--- config.mk ---
export PLATFORM = ihp-sg13g2
export DESIGN_NAME = pc_sequencer
export DESIGN_NICKNAME = d
export VERILOG_FILES = /design/src/rtl/pc_sequencer.sv
export SDC_FILE = /design/constraint.sdc
export NUM_CORES = 1
export LEC_CHECK = 0
export BUFFER_PORTS_ARGS = -buffer_cell sg13g2_buf_2
export CAP_MARGIN = 5
export CORE_MARGIN = 35
export CORE_UTILIZATION = 58
export DETAILED_ROUTE_END_ITERATION = 16
export PLACE_DENSITY = 0.93
export SYNTH_ARGS = -nofsm -noshare
export SYNTH_HDL_FRONTEND = slang
export SYNTH_SLANG_ARGS = --single-unit
export TNS_END_PERCENT = 10
--- constraint.sdc ---
create_clock -name clk -period 1.19 [get_ports clk]
set_input_delay 0.238 -clock clk [delete_from_list [all_inputs] [get_ports clk]]
set_output_delay 0.238 -clock clk [all_outputs]
set_load 0.02 [all_outputs]
--- src/rtl/pc_sequencer.sv ---
// pc_sequencer: registered program counter with stall, branch/jump and a
// circular hardware call/return stack. Drives the instruction index every
// cycle; pc_next exposes the would-be value combinationally.
module pc_sequencer #(
    parameter int ADDR_WIDTH  = 8,
    parameter int STEP        = 1,
    parameter int RESET_ADDR  = 0,
    parameter int STACK_DEPTH = 4
) (
    input  logic                             clk,
    input  logic                             rst_n,
    input  logic                             en,
    input  logic                             branch_valid,
    input  logic [ADDR_WIDTH-1:0]            branch_target,
    input  logic                             call_valid,
    input  logic                             ret_valid,
    input  logic                             clear_flags,
    output logic [ADDR_WIDTH-1:0]            pc,
    output logic [ADDR_WIDTH-1:0]            pc_next,
    output logic [$clog2(STACK_DEPTH+1)-1:0] stack_count,
    output logic                             stack_overflow,
    output logic                             stack_underflow
);

    localparam int PTR_W = $clog2(STACK_DEPTH);
    localparam int CNT_W = $clog2(STACK_DEPTH + 1);

    localparam logic [ADDR_WIDTH-1:0] STEP_V   = ADDR_WIDTH'(STEP);
    localparam logic [ADDR_WIDTH-1:0] RESET_V  = ADDR_WIDTH'(RESET_ADDR);
    localparam logic [CNT_W-1:0]      FULL_CNT = CNT_W'(STACK_DEPTH);
    localparam logic [PTR_W-1:0]      LAST_PTR = PTR_W'(STACK_DEPTH - 1);

    // Return-address storage; contents are don't-care after reset.
    logic [ADDR_WIDTH-1:0] stack_mem [STACK_DEPTH];

    // wr_ptr is the slot the next push writes. When the stack is full that
    // slot holds the oldest entry, so a push there gives the circular
    // overwrite without any extra bookkeeping.
    logic [PTR_W-1:0]      wr_ptr;
    logic [PTR_W-1:0]      wr_ptr_inc;
    logic [PTR_W-1:0]      top_ptr;
    logic [CNT_W-1:0]      count;

    logic [ADDR_WIDTH-1:0] inc;
    logic                  stack_empty;
    logic                  stack_full;
    logic                  do_push;
    logic                  do_pop;
    logic                  do_oflow;
    logic                  do_uflow;

    // Pointer arithmetic with explicit wrap so non-power-of-two depths work.
    always_comb begin
        wr_ptr_inc  = (wr_ptr == LAST_PTR) ? '0 : wr_ptr + 1'b1;
        top_ptr     = (wr_ptr == '0) ? LAST_PTR : wr_ptr - 1'b1;
        stack_empty = (count == '0);
        stack_full  = (count == FULL_CNT);
    end

    // Request arbitration (ret > call > branch > increment) and next-pc select.
    // branch_target only reaches pc_next when call or branch actually wins.
    always_comb begin
        inc      = pc + STEP_V;
        pc_next  = inc;
        do_push  = 1'b0;
        do_pop   = 1'b0;
        do_oflow = 1'b0;
        do_uflow = 1'b0;
        if (ret_valid) begin
            if (!stack_empty) begin
                do_pop  = 1'b1;
                pc_next = stack_mem[top_ptr];
            end else begin
                do_uflow = 1'b1;
            end
        end else if (call_valid) begin
            do_push  = 1'b1;
            do_oflow = stack_full;
            pc_next  = branch_target;
        end else if (branch_valid) begin
            pc_next = branch_target;
        end
    end

    // PC and stack bookkeeping; everything holds while en is low.
    always_ff @(posedge clk or negedge rst_n) begin
        if (!rst_n) begin
            pc     <= RESET_V;
            wr_ptr <= '0;
            count  <= '0;
        end else if (en) begin
            pc <= pc_next;
            if (do_push) begin
                wr_ptr <= wr_ptr_inc;
                if (!stack_full) begin
                    count <= count + 1'b1;
                end
            end else if (do_pop) begin
                wr_ptr <= top_ptr;
                count  <= count - 1'b1;
            end
        end
    end

    // Sticky error flags: a new event beats a simultaneous clear.
    always_ff @(posedge clk or negedge rst_n) begin
        if (!rst_n) begin
            stack_overflow  <= 1'b0;
            stack_underflow <= 1'b0;
        end else begin
            stack_overflow  <= (en & do_oflow) | (stack_overflow  & ~clear_flags);
            stack_underflow <= (en & do_uflow) | (stack_underflow & ~clear_flags);
        end
    end

    // Return-address write; the pushed value is the sequential successor.
    always_ff @(posedge clk) begin
        if (en && do_push) begin
            stack_mem[wr_ptr] <= inc;
        end
    end

    assign stack_count = count;

endmodule

==> results of run 1 <==
## power groups by stage
stage | Combinational (mW) | Sequential, mW | Clock, mW
final | 2.83 | 3.52 | 0.656
after global routing | 3.04 | 3.57 | 0.715
after CTS | 2.77 | 3.51 | 0.667
after detailed placement | 2.63 | 3.51 | 0
after global placement | 2.53 | 3.47 | 0
after floorplan | 1.76 | 3.54 | 0
## metal layers
metal / GRT usage [%] / part of all wire, % / up-vias
Metal4: 0.273 / 7.2 / 0
Metal2: 13.5 / 52 / 1055
Metal1: - / - / 1106
Metal5: 0 / 0 / -
Metal3: 7.78 / 41 / 113
## placed cells by master (no fill, tap or decap), drive strengths merged, types with 5 or more instances in the layout
cell / count
a21oi: 34
a221oi: 6
a22oi: 7
buf: 98
dfrbpq: 47
inv: 16
mux2: 10
mux4: 8
nand2: 9
nand3: 5
nor2: 36
nor3: 13
o21ai: 11
tiehi: 32
xnor2: 7
## registers in the layout, summed over array words and instances (netlist names)
name             count
pc                   8
stack_count          3
stack_mem           32
stack_overflow       1
stack_underflow      1
wr_ptr               2
## worst paths after layout
kind | startpoint | to | slack, ns | depth (start not counted)
max in group asynchronous | rst_n | pc[0]$_DFFE_PN0P_ | 0.73 | 2
setup reg to reg | pc[3]$_DFFE_PN0P_ | pc[4]$_DFFE_PN0P_ | 0.01 | 7
hold reg to reg | stack_mem[1][3]$_DFFE_PP_ | stack_mem[1][3]$_DFFE_PP_ | 0.31 | 2
min in group asynchronous | rst_n | stack_overflow$_DFF_PN0_ | 0.19 | 1
hold / removal | clear_flags | stack_overflow$_DFF_PN0_ | 0.17 | 2
setup / recovery | pc[2]$_DFFE_PN0P_ | pc_next[7] | -0.25 | 5
## cells in the mapped netlist, drive strengths merged
master | count | area [µm²]
mux2 | 10 | 183
and4 | 1 | 14.5
dfrbpq | 47 | 2300
a21oi | 34 | 308
buf | 13 | 234
nand2b | 1 | 9.07
o21ai | 11 | 99.8
nand3 | 5 | 45.4
or3 | 2 | 27.2
and2 | 3 | 27.2
inv | 15 | 87.1
nand2 | 9 | 65.3
nor4 | 2 | 32.7
xor2 | 3 | 43.5
or2 | 3 | 29.0
a221oi | 6 | 87.1
tiehi | 1 | 7.26
and3 | 1 | 12.7
a22oi | 7 | 75.9
a21o | 1 | 12.7
nand4 | 2 | 21.8
nor2 | 36 | 269
xnor2 | 7 | 102
nand3b | 1 | 12.7
mux4 | 8 | 305
nor3 | 13 | 154
nor2b | 2 | 18.1
## kinds of logic (layout without fill, tap and decap cells)
kind of cell | Yosys count | in the layout | synth area share, %
AND/OR/NAND/NOR | 81 | 81 | 16.1
AO/OA/AOI/OAI | 59 | 59 | 12.7
flip-flops | 47 | 47 | 50.2
buffers and inverters | 28 | 114 | 7.00
multiplexers | 18 | 18 | 10.6
XOR/XNOR | 10 | 10 | 3.16
other | 1 | 32 | 0.158
## cell type report
type	count	area share, %
inverter	15	1.56
timing repair buffer	86	14.1
clock buffer	12	2.74
multi-input combinational	168	35.7
clock inverter	1	0.0977
sequential	47	41.6
tie	32	4.17
## timing repair
item	4_1_cts	5_1_grt
setup endpoints to repair	11	13
setup buffers	3	0
gates resized for setup	15	4
pin swaps	10	1
## per-stage QoR
| step | area (µm²) | power (mW) | utilization (%) |
|---|---|---|---|
| 4_1_cts | 5560 | 6.95 | 75.2 |
| 5_1_grt | 5570 | 7.33 | 75.5 |
| 3_5_place_dp | 5290 | 6.15 | 71.6 |
| 6_report | 5570 | 7.01 | 75.5 |
| 2_1_floorplan | 4820 | 5.30 | - |
| 3_3_place_gp | 5290 | 5.99 | 71.6 |
==> impl_metrics.tcl, run 1 <==
set metrics [dict create \
    max_clock_freq_mhz 695 \
    vias_per_cell 6.30 \
    arrival_ns 1.20 \
    place_inst 345 \
    grt_max_degree 9 \
    ant_nets 0 \
    die_area_um2 25300 \
    leakage_nw 156 \
    ys_types 38 \
    grt-ovfl-total 0 \
    comb_power_share_pct 40.4 \
    finalSetupViolCount 8 \
    drt-pass1-iter-count 4 \
    wl_metal4_um 734 \
    violations "negative setup slack" \
    ctsHoldBuffers 0 \
    vias 2274 \
    drv_fanout 0 \
    fillers 285 \
    drive_gt1_share_pct 24.7 \
    cts_root_buffer "buf_4" \
    clock_skew_ns 0.00465 \
    rsz0062_at_grt "yes" \
    fin_nets 374 \
    drv_cap 0 \
    cpMaxStageDelayCell "mux2_1" \
    drv_slew 0 \
    num_tap_cells 0 \
    stdcell_count 361 \
    dr_wl_metal3_mm 4.18 \
    period_share_pct 121 \
    fp.dieW_um 159 \
    critPathMaxStageDelay_ns 0.21 \
    fin_crit_ns 1.44 \
    slew_headroom_pct 89.5 \
    htree_levels 3 \
    initial_core_util_pct 62.1 \
    cts_tree "done" \
    wl_mm 10.2 \
    grt_pass1_wl_mm 15.3 \
    worstSetupPathType "reg -> out" \
    p_sw_share_pct 31.7 \
    syn_inst 244 \
    io_pins 36 \
    globalplace.congestion 0.525 \
    cp.required_ns 0.95 \
    crit_chain "nand4_1 -> nor4_2 -> mux2_1 -> o21ai_1 -> buf_2" \
    wl_metal2_mm 5.27 \
    place_ws_ns -0.0576 \
    drc 0 \
    syn_to_final_growth_pct 21.5 \
    start_kind "flip-flop" \
    critPathTopFamily "simple AND/OR/NAND/NOR gates" \
    clk_latency_ns 0.23 \
    clockBufferDepth 2 \
    finalHoldViolCount 0 \
    holdWs_ns 0.166 \
    synth-seq-cells 47 \
    fin_setup_tns_ns -1.57 \
    multiInputGateArea_um2 1990 \
    tightest_slew_ns 0.264 \
    netlist_area_um2 4590 \
    p_per_area_nw_per_um2 1260 \
    hp-class "in -> reg" \
    clk_pin_slew_ns 0.05 \
    postSynthAreaPerCell_um2 18.8 \
    track_usage_pct 5.22 \
    antenna_found_initial 0 \
    p_int_mw 4.79 \
    finalWorstSetupSlack_ns -0.250 \
    clkPwrFrac_pct 9.4 \
    irDropWorstVdd_v 0.0121 \
    yosysWarningCount 1 \
    run_status "finished, violations left" \
    wl_per_cell_um 28.2 \
    crit_fanout 2 \
    rows 22 \
    io_buffers 35 \
    switchingPower_mw 2.22 \
    core_um2 7380 \
    n_antenna_cell 0 \
    grt_pass1_vias 2244 \
    numCtsBuffers 9 \
    drt-initial-drc-count 282 \
    cts.sink_count 47 \
    seq_area_um2 2320 \
    ys_seq_area_share_pct 50.2 \
    hpwl_mm 7.82 \
    die_height_um 159 \
    cp-end-kind "output port" \
    path_buf_inv 1 \
    seqPwrFrac_pct 50.3 \
]
Power figures use the tool's default switching activity.
==> inputs of run 2 (changes only) <==
Settings changed: SETUP_SLACK_MARGIN set to 0.5, SKIP_CTS_REPAIR_TIMING set to 1.
==> impl_metrics.tcl, run 2 (same netlist as run 1, synthesis figures left out) <==
set metrics [dict create \
    run_status "finished, violations left" \
    violations "negative setup slack" \
    grt_pass1_wl_mm 15.0 \
    start_kind "flip-flop" \
    die_area_um2 25300 \
    stdcell_count 374 \
    vias_per_cell 6.60 \
    rsz0062_at_grt "yes" \
    clockBufferDepth 2 \
    ant_nets 0 \
    worstSetupPathType "reg -> out" \
    hpwl_mm 7.73 \
    drive_gt1_share_pct 27.0 \
    largest_reg_flops 32 \
    clk_latency_ns 0.22 \
    drc 0 \
    slew_headroom_pct 90.9 \
    io_buffers 35 \
    grt_max_degree 9 \
    cts_root_buffer "buf_4" \
    irDropWorstVdd_v 0.0116 \
    cp-end-kind "output port" \
    grt-ovfl-total 0 \
    drv_cap 0 \
    core_um2 7380 \
    layout_common_cells "43 x buf_1, 36 x dfrbpq_1, 35 x buf_2" \
    initial_core_util_pct 62.1 \
    die_height_um 159 \
    io_pins 36 \
    htree_levels 3 \
    cp.required_ns 0.95 \
    crit_fanout 4 \
    leakage_nw 148 \
    finalPower_mw 7.55 \
    place_inst 341 \
    stdcell_area_um2 5910 \
    clock_skew_ns 0.00396 \
    p_int_mw 5.13 \
    dpl_cell_area_um2 5270 \
    cts_tree "done" \
    drt-initial-drc-count 253 \
    antenna_found_initial 0 \
    fin_setup_tns_ns -2.13 \
    p_per_area_nw_per_um2 1280 \
    finalWorstSetupSlack_ns -0.327 \
    globalplace.congestion 0.518 \
    p_sw_share_pct 32.0 \
    wl_per_cell_um 30.5 \
    hp-class "in -> reg" \
    comb_power_share_pct 44.1 \
    holdWs_ns 0.182 \
    fin_crit_ns 1.52 \
    regMostFlops "stack_mem" \
    num_tap_cells 0 \
    n_antenna_cell 0 \
    track_usage_pct 5.03 \
    finalHoldViolCount 0 \
    drv_fanout 0 \
    final_common_cell "buf_1" \
    switchingPower_mw 2.42 \
    tightest_slew_ns 0.227 \
    fp.dieW_um 159 \
    max_clock_freq_mhz 659 \
    drt-pass1-iter-count 4 \
    seqPwrFrac_pct 46.6 \
    syn_to_final_growth_pct 28.9 \
    wl_mm 11.4 \
    fin_nets 384 \
    period_share_pct 127 \
    rows 22 \
    arrival_ns 1.28 \
    cts.sink_count 47 \
    drv_slew 0 \
    clkPwrFrac_pct 9.3 \
    clk_pin_slew_ns 0.05 \
    numCtsBuffers 9 \
    vias 2470 \
    finalSetupViolCount 10 \
    grt_pass1_vias 2200 \
]
run 2: cell count changes in the layout (fill, tap and decap cells not counted), moves of 2 or more:
cell | before | now
dfrbpq_1 | 38 | 36
a21oi_2 | 0 | 4
nor3_1 | 5 | 8
buf_2 | 49 | 35
buf_8 | 4 | 17
buf_1 | 35 | 43
buf_4 | 10 | 16
nor3_2 | 8 | 5
nor2b_2 | 0 | 2
a21oi_1 | 34 | 30
nor2b_1 | 2 | 0
dfrbpq_2 | 9 | 11
run 2: metal layers:
metal | global-route usage, % | vias to the layer above | wire, µm
Metal1 | - | 1134 | -
Metal2 | 13.5 | 1149 | 5910
Metal3 | 7.28 | 184 | 4340
Metal4 | 0.0681 | 3 | 1130
Metal5 | 0 | - | 11
run 2: power groups by stage:
stage                     logic, mW  registers, mW  clock network, mW
after CTS                      2.71           3.47              0.707
after global placement         2.58           3.45                  0
final                          3.33           3.52              0.702
after detailed placement       2.69           3.49                  0
after global routing           3.53           3.56              0.766
after floorplan                1.76           3.55                  0
run 2: final timing paths:
path                                                start                   endpoint  slack, ns  cells after the start
worst max-delay path                    pc[1]$_DFFE_PN0P_                 pc_next[4]      -0.33                      5
worst min-delay path                          clear_flags   stack_overflow$_DFF_PN0_       0.18                      2
worst max register to register          pc[3]$_DFFE_PN0P_          pc[7]$_DFFE_PN0P_      -0.19                     11
worst min register to register  stack_mem[2][3]$_DFFE_PP_  stack_mem[2][3]$_DFFE_PP_       0.31                      2
max in group asynchronous                           rst_n          pc[6]$_DFFE_PN0P_       0.70                      2
min in group asynchronous                           rst_n  stack_underflow$_DFF_PN0_       0.27                      1
run 2: layout make-up:
class	instances	area, µm²
sequential	47	2320
tie	32	232
clock inverter	1	5.44
inverter	15	88.9
multi-input combinational	168	2000
timing repair buffer	96	1090
fill	240	1470
clock buffer	15	174
run 2: critical path, cell delays in order (launching register included):
cell      delay [ns]
dfrbpq_2        0.19
buf_1           0.12
and4_2          0.23
xnor2_1         0.11
a221oi_1        0.23
buf_2           0.17
run 2: stage by stage:
| stage | utilization (%) | worst slack [ns] |
|---|---|---|
| floorplan | - | -0.0525 |
| global placement | 71.4 | 0.0152 |
| detailed placement | 71.4 | -0.0222 |
| CTS | 73.9 | -0.277 |
| global route | 80.1 | -0.369 |
| finish | 80.1 | -0.327 |
==> inputs of run 3 (changes only) <==
Clock period 1.19 ns to 1.7 ns, I/O delays scaled along.
==> impl_metrics.tcl, run 3 (same netlist as run 1, synthesis figures left out) <==
set metrics [dict create \
    run_status "finished clean" \
    clock_skew_ns 0.00538 \
    globalplace.congestion 0.525 \
    max_clock_freq_mhz 629 \
    core_um2 7380 \
    drt-pass1-iter-count 5 \
    arrival_ns 1.25 \
    die_area_um2 25300 \
    fp.dieW_um 159 \
    start_kind "flip-flop" \
    fin_util_pct 74.4 \
    cts_root_buffer "buf_4" \
    cp.required_ns 1.36 \
    grt-ovfl-total 0 \
    clockBufferDepth 2 \
    holdPathEnd "stack_overflow$_DFF_PN0_" \
    n_antenna_cell 0 \
    reg2regPathDepth 14 \
    min_from "clear_flags" \
    cts_tree "done" \
    drv_fanout 0 \
    clk_pin_slew_ns 0.05 \
    cts.sink_count 47 \
    wl_mm 9.54 \
    hp-class "in -> reg" \
    layout_common_cells "51 x buf_1, 40 x dfrbpq_1, 36 x buf_2" \
    worstSetupPathType "reg -> out" \
    wl_per_cell_um 26.4 \
    fin_crit_ns 1.59 \
    r2r_setup_slack_ns 0.12 \
    io_buffers 35 \
    antenna_found_initial 0 \
    grt_pass1_vias 2083 \
    wl_metal4_um 756 \
    syn_to_final_growth_pct 19.8 \
    stdcell_area_um2 5500 \
    crit_fanout 5 \
    vias_per_cell 6.20 \
    leakage_nw 160 \
    dpl_cell_area_um2 5060 \
    reg2reg_to "pc[5]$_DFFE_PN0P_" \
    numCtsBuffers 9 \
    grt_max_degree 9 \
    grt_pass1_wl_mm 13.6 \
    finalHoldViolCount 0 \
    finalPower_mw 4.83 \
    finalSetupViolCount 0 \
    p_per_area_nw_per_um2 878 \
    die_height_um 159 \
    drv_slew 0 \
    drt-initial-drc-count 176 \
    io_pins 36 \
    clk_latency_ns 0.23 \
    irDropWorstVdd_v 0.00752 \
    track_usage_pct 4.69 \
    ant_nets 0 \
    vias 2245 \
    holdWs_ns 0.262 \
    rsz0062_at_grt "yes" \
    tightest_slew_ns 0.280 \
    rows 22 \
    regMostFlops "stack_mem" \
    fin_nets 372 \
    final_common_cell "buf_1" \
    rr_startpoint "pc[3]$_DFFE_PN0P_" \
    largest_reg_flops 32 \
    drv_cap 0 \
    drive_gt1_share_pct 19.3 \
    htree_levels 3 \
    cp-end-kind "output port" \
    num_tap_cells 0 \
    initial_core_util_pct 62.1 \
    drc 0 \
    hold_path_depth 2 \
    wl_metal2_mm 4.71 \
    dr_wl_metal3_mm 4.05 \
    period_share_pct 93.6 \
    slew_headroom_pct 88.8 \
    hpwl_mm 7.12 \
]
[run 3: worst max-delay path by stage]
| stage | endpoint | slack (ns) | startpoint |
|---|---|---|---|
| 3_3_place_gp | pc_next[7] | 0.27 | pc[0]$_DFFE_PN0P_ |
| 5_1_grt | pc_next[7] | 0.03 | pc[3]$_DFFE_PN0P_ |
| 6_report | pc_next[7] | 0.11 | pc[3]$_DFFE_PN0P_ |
| 4_1_cts | pc_next[7] | -0.03 | pc[0]$_DFFE_PN0P_ |
| 3_5_place_dp | stack_mem[0][7]$_DFFE_PP_ | 0.22 | ret_valid |
| 2_1_floorplan | pc_next[7] | 0.36 | pc[0]$_DFFE_PN0P_ |
[run 3: layer usage]
metal / track usage [%] / vias to the layer above / share of wire (%)
Metal5: 0 / - / 0.17
Metal1: - / 1110 / -
Metal4: 0 / 2 / 7.9
Metal2: 11.4 / 1011 / 49
Metal3: 7.75 / 122 / 42
[run 3: report_power, final]
part	internal [mW]	total (mW)	switching [mW]
logic	0.864	1.86	0.992
registers	2.22	2.48	0.267
clock network	0.236	0.486	0.249
total	3.32	4.83	1.51
[run 3: cell type report]
| class | instances | area [µm²] |
|---|---|---|
| clock inverters | 1 | 5.44 |
| tie cells | 32 | 232 |
| inverters | 15 | 87.1 |
| flip-flops and latches | 47 | 2320 |
| fillers | 282 | 1890 |
| multi-input cells | 168 | 1970 |
| repair buffers | 84 | 715 |
| clock buffers | 15 | 174 |
[run 3: worst max-delay path, stage by stage (launching register included)]
cell and delay [ns]:
dfrbpq_2 0.22, nand4_1 0.13, buf_4 0.12, nor4_2 0.13
mux2_1 0.21, o21ai_1 0.09, buf_2 0.12
[run 3: metrics by stage]
step                      worst slack [ns]  setup TNS, ns  std cells
after global routing                0.0280              0        362
after detailed placement             0.225              0        319
after CTS                          -0.0275        -0.0295        335
after global placement               0.265              0        319
final                                0.110              0        362
after floorplan                      0.356              0        275
